[config.mk]
export PLATFORM = ihp-sg13g2
export DESIGN_NAME = sensor_pattern_gen
export DESIGN_NICKNAME = d
export VERILOG_FILES = /design/src/rtl/sensor_pattern_gen.sv
export SDC_FILE = /design/constraint.sdc
export NUM_CORES = 1
export LEC_CHECK = 0
export BUFFER_PORTS_ARGS = -buffer_cell sg13g2_buf_2
export CORE_ASPECT_RATIO = 1.2
export CORE_MARGIN = 20
export CORE_UTILIZATION = 59
export DETAILED_ROUTE_END_ITERATION = 8
export PLACE_DENSITY = 0.85
export SYNTH_ARGS = -nofsm -noshare
export SYNTH_HDL_FRONTEND = slang
export SYNTH_SLANG_ARGS = --single-unit
[constraint.sdc]
create_clock -name sys_clk -period 1.9 [get_ports sys_clk]
set_input_delay 0 -clock sys_clk [delete_from_list [all_inputs] [get_ports sys_clk]]
set_output_delay 0 -clock sys_clk [all_outputs]
set_load 0.1 [all_outputs]
[src/rtl/sensor_pattern_gen.sv]
// sensor_pattern_gen: parametrised image-sensor emulator.
// Drives a parallel pixel bus (data_out, pclk_out, frame_valid, line_valid)
// with the same timing shape as the sensor front end. Frame geometry,
// blanking, pixel-clock divider, data width and test pattern are configurable.
// Optional feature: define SENSOR_PATTERN_PRBS_EN to turn pattern mode 3 into
// a PRBS-15 (x^15 + x^14 + 1) generator. If it is not defined, mode 3 is the
// row index.
module sensor_pattern_gen #(
  parameter int DATA_W       = 8,
  parameter int PCLK_DIV_MAX = 24,
  parameter int H_ACTIVE     = 608,
  parameter int H_BLANK      = 20,
  parameter int V_ACTIVE     = 608,
  parameter int V_BLANK      = 200,
  parameter int FV_PORCH     = 4
) (
  input  logic              sys_clk,
  input  logic              rst_n,
  input  logic              enable,
  input  logic [1:0]        mode,
  input  logic [DATA_W-1:0] const_val,
  output logic [DATA_W-1:0] data_out,
  output logic              pclk_out,
  output logic              frame_valid,
  output logic              line_valid,
  output logic [15:0]       frame_cnt,
  output logic              busy
);

  localparam int DIV_W     = (PCLK_DIV_MAX < 1) ? 1 : $clog2(PCLK_DIV_MAX + 1);
  localparam int X_W       = (H_ACTIVE < 2) ? 1 : $clog2(H_ACTIVE);
  localparam int Y_W       = (V_ACTIVE < 2) ? 1 : $clog2(V_ACTIVE);
  localparam int BLANK_MAX = (H_BLANK > V_BLANK) ?
                             ((H_BLANK > FV_PORCH) ? H_BLANK : FV_PORCH) :
                             ((V_BLANK > FV_PORCH) ? V_BLANK : FV_PORCH);
  localparam int B_W       = (BLANK_MAX < 2) ? 1 : $clog2(BLANK_MAX);

  localparam logic [DIV_W-1:0] DIV_LAST   = DIV_W'(PCLK_DIV_MAX);
  localparam logic [X_W-1:0]   X_LAST     = X_W'(H_ACTIVE - 1);
  localparam logic [Y_W-1:0]   Y_LAST     = Y_W'(V_ACTIVE - 1);
  localparam logic [B_W-1:0]   HB_LAST    = B_W'(H_BLANK - 1);
  localparam logic [B_W-1:0]   VB_LAST    = B_W'(V_BLANK - 1);
  localparam logic [B_W-1:0]   PORCH_LAST = B_W'(FV_PORCH - 1);

  typedef enum logic [2:0] {
    ST_IDLE,
    ST_FV_LEAD,
    ST_ACTIVE,
    ST_HBLANK,
    ST_FV_TAIL,
    ST_VBLANK
  } state_t;

  state_t             state_q, state_d;
  logic [DIV_W-1:0]   cnt_div;
  logic               tick;
  logic [X_W-1:0]     x_q, x_d;
  logic [Y_W-1:0]     y_q, y_d;
  logic [B_W-1:0]     blank_q, blank_d;
  logic [DATA_W-1:0]  pix_q, pix_d;
  logic [1:0]         mode_q, mode_d;
  logic [DATA_W-1:0]  const_q, const_d;
  logic [DATA_W-1:0]  data_d;
  logic               lv_d, fv_d;
  logic [15:0]        fcnt_d;
  logic               start_frame;
  logic [DATA_W-1:0]  checker_val;
  logic [DATA_W-1:0]  pattern_val;

`ifdef SENSOR_PATTERN_PRBS_EN
  logic [14:0]        lfsr_q, lfsr_d;
  logic [DATA_W-1:0]  prbs_val;

  // PRBS output is the low bits of the LFSR, zero-extended on wide buses
  if (DATA_W > 15) begin : g_prbs_ext
    assign prbs_val = {{(DATA_W-15){1'b0}}, lfsr_q};
  end else begin : g_prbs_trunc
    assign prbs_val = lfsr_q[DATA_W-1:0];
  end
`else
  logic [DATA_W-1:0]  row_val;

  // Row index pattern is y modulo 2^DATA_W
  if (Y_W >= DATA_W) begin : g_row_trunc
    assign row_val = y_q[DATA_W-1:0];
  end else begin : g_row_ext
    assign row_val = {{(DATA_W-Y_W){1'b0}}, y_q};
  end
`endif

  assign busy = (state_q != ST_IDLE);

  // A pixel tick is the sys_clk cycle in which pclk_out falls
  assign tick = busy && pclk_out && (cnt_div == DIV_LAST);

  // The first pixel of each frame (x=0, y=0) is all-ones; squares alternate
  assign checker_val = {DATA_W{~(x_q[0] ^ y_q[0])}};

  // Pixel clock divider, held at zero whenever the generator is idle
  always_ff @(posedge sys_clk or negedge rst_n) begin
    if (!rst_n) begin
      cnt_div  <= '0;
      pclk_out <= 1'b0;
    end else if (state_q == ST_IDLE) begin
      cnt_div  <= '0;
      pclk_out <= 1'b0;
    end else if (cnt_div == DIV_LAST) begin
      cnt_div  <= '0;
      pclk_out <= ~pclk_out;
    end else begin
      cnt_div  <= cnt_div + 1'b1;
    end
  end

  // Select the value for the current active pixel from the latched mode
  always_comb begin
    pattern_val = '0;
    case (mode_q)
      2'd0:    pattern_val = pix_q;
      2'd1:    pattern_val = const_q;
      2'd2:    pattern_val = checker_val;
`ifdef SENSOR_PATTERN_PRBS_EN
      default: pattern_val = prbs_val;
`else
      default: pattern_val = row_val;
`endif
    endcase
  end

  // Frame sequencer: next state, pixel counters and bus values per tick
  always_comb begin
    state_d     = state_q;
    x_d         = x_q;
    y_d         = y_q;
    blank_d     = blank_q;
    pix_d       = pix_q;
    mode_d      = mode_q;
    const_d     = const_q;
    data_d      = data_out;
    lv_d        = line_valid;
    fv_d        = frame_valid;
    fcnt_d      = frame_cnt;
    start_frame = 1'b0;
`ifdef SENSOR_PATTERN_PRBS_EN
    lfsr_d      = lfsr_q;
`endif

    case (state_q)
      ST_IDLE: begin
        if (enable) begin
          state_d     = ST_FV_LEAD;
          start_frame = 1'b1;
        end
      end

      ST_FV_LEAD: begin
        if (tick) begin
          fv_d   = 1'b1;
          lv_d   = 1'b0;
          data_d = '0;
          if (blank_q == PORCH_LAST) begin
            blank_d = '0;
            state_d = ST_ACTIVE;
          end else begin
            blank_d = blank_q + 1'b1;
          end
        end
      end

      ST_ACTIVE: begin
        if (tick) begin
          fv_d   = 1'b1;
          lv_d   = 1'b1;
          data_d = pattern_val;
          pix_d  = pix_q + 1'b1;
`ifdef SENSOR_PATTERN_PRBS_EN
          lfsr_d = {lfsr_q[13:0], lfsr_q[14] ^ lfsr_q[13]};
`endif
          if (x_q == X_LAST) begin
            x_d     = '0;
            blank_d = '0;
            if (y_q == Y_LAST) begin
              state_d = ST_FV_TAIL;
            end else begin
              y_d     = y_q + 1'b1;
              state_d = ST_HBLANK;
            end
          end else begin
            x_d = x_q + 1'b1;
          end
        end
      end

      ST_HBLANK: begin
        if (tick) begin
          lv_d   = 1'b0;
          data_d = '0;
          if (blank_q == HB_LAST) begin
            blank_d = '0;
            state_d = ST_ACTIVE;
          end else begin
            blank_d = blank_q + 1'b1;
          end
        end
      end

      ST_FV_TAIL: begin
        if (tick) begin
          fv_d   = 1'b1;
          lv_d   = 1'b0;
          data_d = '0;
          if (blank_q == PORCH_LAST) begin
            blank_d = '0;
            state_d = ST_VBLANK;
          end else begin
            blank_d = blank_q + 1'b1;
          end
        end
      end

      ST_VBLANK: begin
        if (tick) begin
          fv_d   = 1'b0;
          lv_d   = 1'b0;
          data_d = '0;
          if (frame_valid) begin
            fcnt_d = frame_cnt + 16'd1;
          end
          if (blank_q == VB_LAST) begin
            blank_d = '0;
            if (enable) begin
              state_d     = ST_FV_LEAD;
              start_frame = 1'b1;
            end else begin
              state_d = ST_IDLE;
            end
          end else begin
            blank_d = blank_q + 1'b1;
          end
        end
      end

      default: begin
        state_d = ST_IDLE;
      end
    endcase

    if (start_frame) begin
      mode_d  = mode;
      const_d = const_val;
      x_d     = '0;
      y_d     = '0;
      pix_d   = '0;
      blank_d = '0;
`ifdef SENSOR_PATTERN_PRBS_EN
      lfsr_d  = 15'h0001;
`endif
    end
  end

  // State and bus registers; reset aborts any frame in progress
  always_ff @(posedge sys_clk or negedge rst_n) begin
    if (!rst_n) begin
      state_q     <= ST_IDLE;
      x_q         <= '0;
      y_q         <= '0;
      blank_q     <= '0;
      pix_q       <= '0;
      mode_q      <= '0;
      const_q     <= '0;
      data_out    <= '0;
      line_valid  <= 1'b0;
      frame_valid <= 1'b0;
      frame_cnt   <= '0;
    end else begin
      state_q     <= state_d;
      x_q         <= x_d;
      y_q         <= y_d;
      blank_q     <= blank_d;
      pix_q       <= pix_d;
      mode_q      <= mode_d;
      const_q     <= const_d;
      data_out    <= data_d;
      line_valid  <= lv_d;
      frame_valid <= fv_d;
      frame_cnt   <= fcnt_d;
    end
  end

`ifdef SENSOR_PATTERN_PRBS_EN
  // PRBS-15 state, reseeded at every frame start
  always_ff @(posedge sys_clk or negedge rst_n) begin
    if (!rst_n) begin
      lfsr_q <= 15'h0001;
    end else begin
      lfsr_q <= lfsr_d;
    end
  end
`endif

endmodule
Yosys cells after proc, flatten, opt, wreduce, memory -nomap -nowiden
Cells that the tools add are included.
{"block": "word_totals", "register_bits": 81, "word_cells": 128, "in_bits": 13, "output_inout_bits": 28}
{"block": "op_classes", "mux": 52, "reduce_logical": 22, "eq_ne": 32, "n_bitwise": 3, "add_sub_neg": 6}
{"operator": "$mux W8", "n": 14}
{"operator": "$mux W10", "n": 9}
{"operator": "$mux W3", "n": 12}
{"operator": "$pmux W8 S4", "n": 1}
{"operator": "$ne A2 B2 Y1 const B", "n": 12}
{"operator": "$pmux W8 S3", "n": 1}
{"operator": "$add A10 B1 Y10 const B", "n": 2}
{"operator": "$eq A10 B10 Y1 const B", "n": 2}
{"operator": "$pmux W3 S6", "n": 1}
{"operator": "$add A16 B1 Y16 const B", "n": 1}
{"operator": "$add A8 B1 Y8 const B", "n": 2}
{"operator": "$pmux W8 S2", "n": 1}
{"operator": "$ne A3 B3 Y1 const B", "n": 4}
{"operator": "$reduce_bool A2 Y1", "n": 6}
{"operator": "$reduce_and A11 Y1", "n": 1}
{"operator": "$mux W5", "n": 2}
{"operator": "$reduce_and A3 Y1", "n": 3}
{"operator": "$eq A8 B2 Y1 const B", "n": 1}
{"operator": "$eq A8 B5 Y1 const B", "n": 1}
{"operator": "$eq A8 B8 Y1 const B", "n": 1}
{"operator": "$mux W1", "n": 8}
{"operator": "$eq A3 B2 Y1 const B", "n": 2}
{"operator": "$eq A3 B3 Y1 const B", "n": 2}
{"operator": "$pmux W1 S2", "n": 3}
{"operator": "other kinds (20)", "n": 23}

Longest topological paths before layout
{"block": "logic_depth", "ltp_word": 7, "ltp_mapped": 9, "depth_no_buf": 6}

Least setup slack after synthesis
Ideal clock, no wire load.
{"block": "synth_path", "kind": "register to register", "from": "register pclk_out", "to": "register frame_cnt[10]", "path_buffers": 1, "required_ns": 1.762, "t_arrival_ns": 1.514, "stages_incl_launch_ff": 8, "setup_ns": 0.138, "setup_slack_ns": 0.248, "period_less_slack_ns": 1.652, "path_cell_list": "dfrbpq_1 -> nand2b_2 -> or3_2 -> nor3_2 -> and4_1 -> buf_8 -> nand4_1 -> xnor2_1"}
{"block": "synth_via", "elab_chain_cells": 3}
{"item": "start, declared", "line": "23", "text": "output logic pclk_out,"}
{"item": "start signal, assigned", "line": "109", "text": "pclk_out <= ~pclk_out;"}
{"item": "$logic_and A1 B1 Y1 (2 in a row)", "line": "94", "text": "assign tick = busy && pclk_out && (cnt_div == DIV_LAST);"}
{"item": "$reduce_and A3 Y1 (no line)"}
{"item": "end signal, assigned", "line": "286", "text": "frame_cnt <= fcnt_d;"}
{"item": "end, declared", "line": "26", "text": "output logic [15:0] frame_cnt,"}
Every way passes these cells.
A chain may end at the register's enable or synchronous reset.

Worst setup path in the final report
{"block": "layout_path", "from": "register cnt_div[1]", "to": "register x_q[8]"}
{"block": "layout_via", "elab_chain_cells": 6, "elab_cells_between_ends": 8, "classes_between": "eq/ne: 1; mux: 3; reduce/logical: 4"}
{"item": "start, declared", "line": "55", "text": "logic [DIV_W-1:0] cnt_div;"}
{"item": "start signal, assigned", "line": "111", "text": "cnt_div <= cnt_div + 1'b1;"}
{"item": "$eq A5 B5 Y1 (*)", "line": "94"}
{"item": "$logic_and A1 B1 Y1 (*)", "line": "94"}
{"item": "$mux W1", "line": "222", "text": "if (tick) begin"}
{"item": "$pmux W1 S2", "line": "148", "text": "case (state_q)"}
{"item": "$reduce_bool A2 Y1 (no line)"}
{"item": "$reduce_and A2 Y1 (no line)"}
{"item": "end signal, assigned", "line": "265", "text": "x_q <= '0;"}
{"item": "end signal, assigned", "line": "277", "text": "x_q <= x_d;"}
{"item": "end, declared", "line": "57", "text": "logic [X_W-1:0] x_q, x_d;"}
Mark *: on every way between the ends. The rest lies on a longest branch, timed or not.

==> insert_results.sql <==
INSERT INTO impl_metrics (metric_group, metric, value, unit) VALUES
('clock_network', 'htree_levels', '4', ''),
('timing', 'worst_slew_pin_slew', '0.532', 'ns'),
('timing', 'max-slew-margin-rel', '0.788', ''),
('floorplan', 'floorplan.rows', '33', ''),
('timing', 'period_share', '0.885', ''),
('critical_path', 'worst_path_arrival_time', '1.90', 'ns'),
('detailed_routing', 'drc_errors', '0', ''),
('floorplan', 'tapcell.inserted', '0', ''),
('floorplan', 'die-height', '168', 'um'),
('synthesis', 'post-synth-top-area-fraction', '0.495', ''),
('timing', 'layout_skew', '0.00750', 'ns'),
('clock_network', 'clock_tree_root_buffer_cell', 'sg13g2_buf_4', ''),
('critical_path', 'critical_path.startpoint_type', 'register', ''),
('synthesis', 'synth_fp_nets', '455', ''),
('timing', 'rsz0062_at_grt', 'no', ''),
('layout', 'antenna_cells', '0', ''),
('floorplan', 'floorplan.initialDensity', '0.606', ''),
('synthesis', 'post_synth_instance_area', '8020', 'um^2'),
('global_routing', 'number_of_global_route_vias_before_repair', '3360', ''),
('min_path', 'holdCritPathClass', 'in -> reg', ''),
('job', 'timing.max_cap.violations', '0', ''),
('placed_design', 'detailed_place_hpwl', '9970', 'um'),
('global_routing', 'initial_antenna_violation_count', '0', ''),
('synthesis', 'netlist.top_cell.by_area', 'sg13g2_dfrbpq_1', ''),
('timing', 'fanout_violations', '1', ''),
('pwr', 'cellLeakagePower', '328', 'nW'),
('synthesis', 'post_synthesis_cells', '442', ''),
('clock_network', 'cts_tree', 'built', ''),
('clock_network', 'cts.path.max_buffers', '2', ''),
('placed_design', 'gp_congestion', '0.504', ''),
('layout', 'final_layout_size_suffix_gt1_frac', '0.136', ''),
('critical_path', 'setup.worst_path.class', 'reg -> reg', ''),
('synthesis', 'sequential_area_share_after_synthesis', '0.495', ''),
('floorplan', 'chipWidth', '146', 'um'),
('outcome', 'run_status', 'finished, violations left', ''),
('detailed_routing', 'overall_routed_net_length', '13100', 'um'),
('synthesis', 'synth-warning-count', '1', ''),
('synthesis', 'count_of_different_cell_masters_after_synthesis', '39', ''),
('synthesis', 'avgSynthCellArea', '18.1', 'um^2'),
('outcome', 'failed_checks', 'max-fanout violations', ''),
('global_routing', 'grt_max_degree', '17', ''),
('clock_network', 'cts.repair.resized', '0', ''),
('detailed_routing', 'route.antenna.remaining_nets', '0', ''),
('global_routing', 'grt.total_usage', '0.0756', ''),
('clock_network', 'cts_buffers', '17', ''),
('timing', 'fmaxAchievable', '595', 'MHz'),
('global_routing', 'grt-ovfl-total', '0', ''),
('detailed_routing', 'vias', '3441', ''),
('detailed_routing', 'drt-initial-drc-count', '206', ''),
('layout', 'num-fill-cells', '624', ''),
('timing', 'min_period', '1.68', 'ns'),
('clock_network', 'clk_pin_slew', '0.04', 'ns'),
('clock_network', 'clock_sinks', '81', ''),
('synthesis', 'ys_ff_latch', '81', ''),
('critical_path', 'required_time_at_the_worst_slack_endpoint', '2.12', 'ns'),
('pwr', 'worst_ir_drop_vdd', '0.00495', 'V'),
('floorplan', 'die_area', '24600', 'um^2'),
('timing', 'report.final.setup_viol', '0', ''),
('detailed_routing', 'routed_via_density', '6.49', ''),
('timing', 'slew_viol_final', '0', ''),
('timing', 'finalHoldViolCount', '0', ''),
('synthesis', 'postSynth.topFlopCell', 'sg13g2_dfrbpq_1', ''),
('clock_network', 'insertion_delay_of_the_later_clocked_pin_in_the_worst_skew_pair', '0.34', 'ns'),
('timing', 'post-route-worst-setup-slack', '0.219', 'ns'),
('floorplan', 'core_area', '13200', 'um^2'),
('timing', 'finalHoldWorstSlack', '0.0321', 'ns'),
('critical_path', 'endpoint_kind', 'register', ''),
('layout', 'finish.net_count', '530', ''),
('critical_path', 'critical_path_fanouts_max', '8', ''),
('global_routing', 'grt_first_pass_wirelength', '21400', 'um'),
('pwr', 'power_density_normalized_to_cell_area', '533', 'nW/um^2'),
('placed_design', 'count_of_port_buffers_added_during_placement', '40', ''),
('layout', 'flow.area_growth_from_synthesis', '10.2', '%'),
('placed_design', 'dpl_ws', '0.242', 'ns'),
('clock_network', 'post_cts_setup_buffer_count', '0', ''),
('timing', 'tns', '0', 'ns'),
('detailed_routing', 'detailedRoute.firstPassIterationCount', '4', ''),
('floorplan', 'top_level_ports', '41', ''),
('synthesis', 'ys_top_cells_by_area', 'sg13g2_dfrbpq_1 (49%), sg13g2_xor2_1 (4.3%), sg13g2_mux2_1 (3.8%)', ''),
('detailed_routing', 'post_drt_wl_per_cell', '24.7', 'um');
synth_stat cells (3+ instances only):
| library cell | count |
|---|---|
| sg13g2_a21o_1 | 10 |
| sg13g2_a21oi_1 | 17 |
| sg13g2_a22oi_1 | 17 |
| sg13g2_and2_1 | 13 |
| sg13g2_and3_1 | 3 |
| sg13g2_and4_1 | 9 |
| sg13g2_buf_1 | 11 |
| sg13g2_buf_2 | 7 |
| sg13g2_buf_4 | 4 |
| sg13g2_buf_8 | 8 |
| sg13g2_dfrbpq_1 | 81 |
| sg13g2_inv_1 | 11 |
| sg13g2_mux2_1 | 17 |
| sg13g2_nand2_1 | 25 |
| sg13g2_nand2b_1 | 11 |
| sg13g2_nand3_1 | 23 |
| sg13g2_nand3b_1 | 6 |
| sg13g2_nand4_1 | 18 |
| sg13g2_nor2_1 | 36 |
| sg13g2_nor2b_1 | 6 |
| sg13g2_nor3_1 | 8 |
| sg13g2_nor3_2 | 3 |
| sg13g2_nor4_2 | 3 |
| sg13g2_o21ai_1 | 24 |
| sg13g2_or2_1 | 7 |
| sg13g2_or4_1 | 3 |
| sg13g2_xnor2_1 | 20 |
| sg13g2_xor2_1 | 24 |
power by group:
part	internal (mW)	switching (mW)	total, mW
logic	0.355	0.421	0.776
registers	2.66	0.160	2.82
clock network	0.659	0.463	1.12
total	3.67	1.04	4.71
metrics by stage:
| stage | util | area (um^2) | power, mW | std cells |
|---|---|---|---|---|
| 2_1_floorplan | - | 8020 | 3.50 | 442 |
| 3_3_place_gp | 0.619 | 8180 | 3.55 | 487 |
| 3_5_place_dp | 0.619 | 8180 | 3.60 | 487 |
| 4_1_cts | 0.668 | 8840 | 4.73 | 530 |
| 5_1_grt | 0.668 | 8840 | 4.88 | 530 |
| 6_report | 0.668 | 8840 | 4.71 | 530 |
logic make-up (layout without fill, tap and decap cells):
group                     Yosys count  in the layout  synth area share
DFF                                81             81             0.495
muxes                              18             18            0.0432
AOI/OAI and AO/OA                  70             70            0.0889
and+or+nand+nor                   186            186             0.226
buffers and inverters              43            131            0.0674
xor gates and xnor gates           44             44            0.0797
worst max-delay path, cell delays in order, from the launching register on:
cell and delay (ns):
sg13g2_dfrbpq_1 0.21, sg13g2_or2_1 0.19, sg13g2_or3_2 0.26, sg13g2_buf_1 0.16
sg13g2_nor2_2 0.19, sg13g2_buf_1 0.19, sg13g2_nand4_1 0.17, sg13g2_xor2_1 0.13
sg13g2_nor2_1 0.06
path summary, 6_finish.rpt:
kind | startpoint | endpoint | slack, ns | depth (start not counted)
setup / recovery | cnt_div[1]$_DFF_PN0_ | x_q[8]$_DFFE_PN0P_ | 0.22 | 8
hold / removal | enable | state_q[0]$_DFFE_PN0P_ | 0.03 | 4
setup reg to reg | cnt_div[1]$_DFF_PN0_ | x_q[8]$_DFFE_PN0P_ | 0.22 | 8
hold reg to reg | frame_cnt[12]$_DFFE_PN0P_ | frame_cnt[12]$_DFFE_PN0P_ | 0.29 | 1
max in group asynchronous | rst_n | state_q[2]$_DFFE_PN0P_ | 1.09 | 4
min in group asynchronous | rst_n | const_q[7]$_DFFE_PN0P_ | 0.24 | 2
timing repair:
item / 4_1_cts / 5_1_grt
endpoints found under the setup margin: 0 / 0
hold buffers: 11 / 0
hold endpoints to repair: 14 / 0
cell type report:
type | instances | area, um^2 | share of cell area
flip-flops and latches | 81 | 3970 | 0.449
multi-input cells | 318 | 3510 | 0.397
repair buffers | 88 | 827 | 0.0936
clock buffers | 17 | 392 | 0.0443
clock inverters | 15 | 81.6 | 0.00924
inverters | 11 | 59.9 | 0.00677
state kept, by name (all words and copies together), names as in the netlist:
signal and count:
frame_cnt 16, x_q 10, y_q 10, blank_q 8, const_q 8, data_out 8, pix_q 8, cnt_div 5
state_q 3, mode_q 2, frame_valid 1, line_valid 1, pclk_out 1
cells in the final DEF, fill, tap and decap left out, drive strengths merged:
master / count
a22oi: 17
nor3: 11
a21o: 10
nand2: 27
a21oi: 17
dlygate4sd3: 11
nor2b: 6
dfrbpq: 81
a221oi: 2
xnor2: 20
nand4: 18
nor4: 5
nand3: 23
o21ai: 24
buf: 94
nand3b: 6
inv: 26
and4: 10
and3: 3
or2: 7
and2: 13
nor2: 38
or3: 3
mux4: 1
mux2: 17
xor2: 24
nand2b: 12
or4: 4
metal layers:
layer   vias to the layer above  GRT usage  share of wire  wire length [um]
Metal1                     1785          -              -                 -
Metal2                     1566      0.217           0.56              7330
Metal3                       90     0.0994           0.39              5120
Metal4                        0   0.000938          0.050               654
Metal5                        -          0              0                 0
Note: power is estimated with default switching activity, not from simulation.
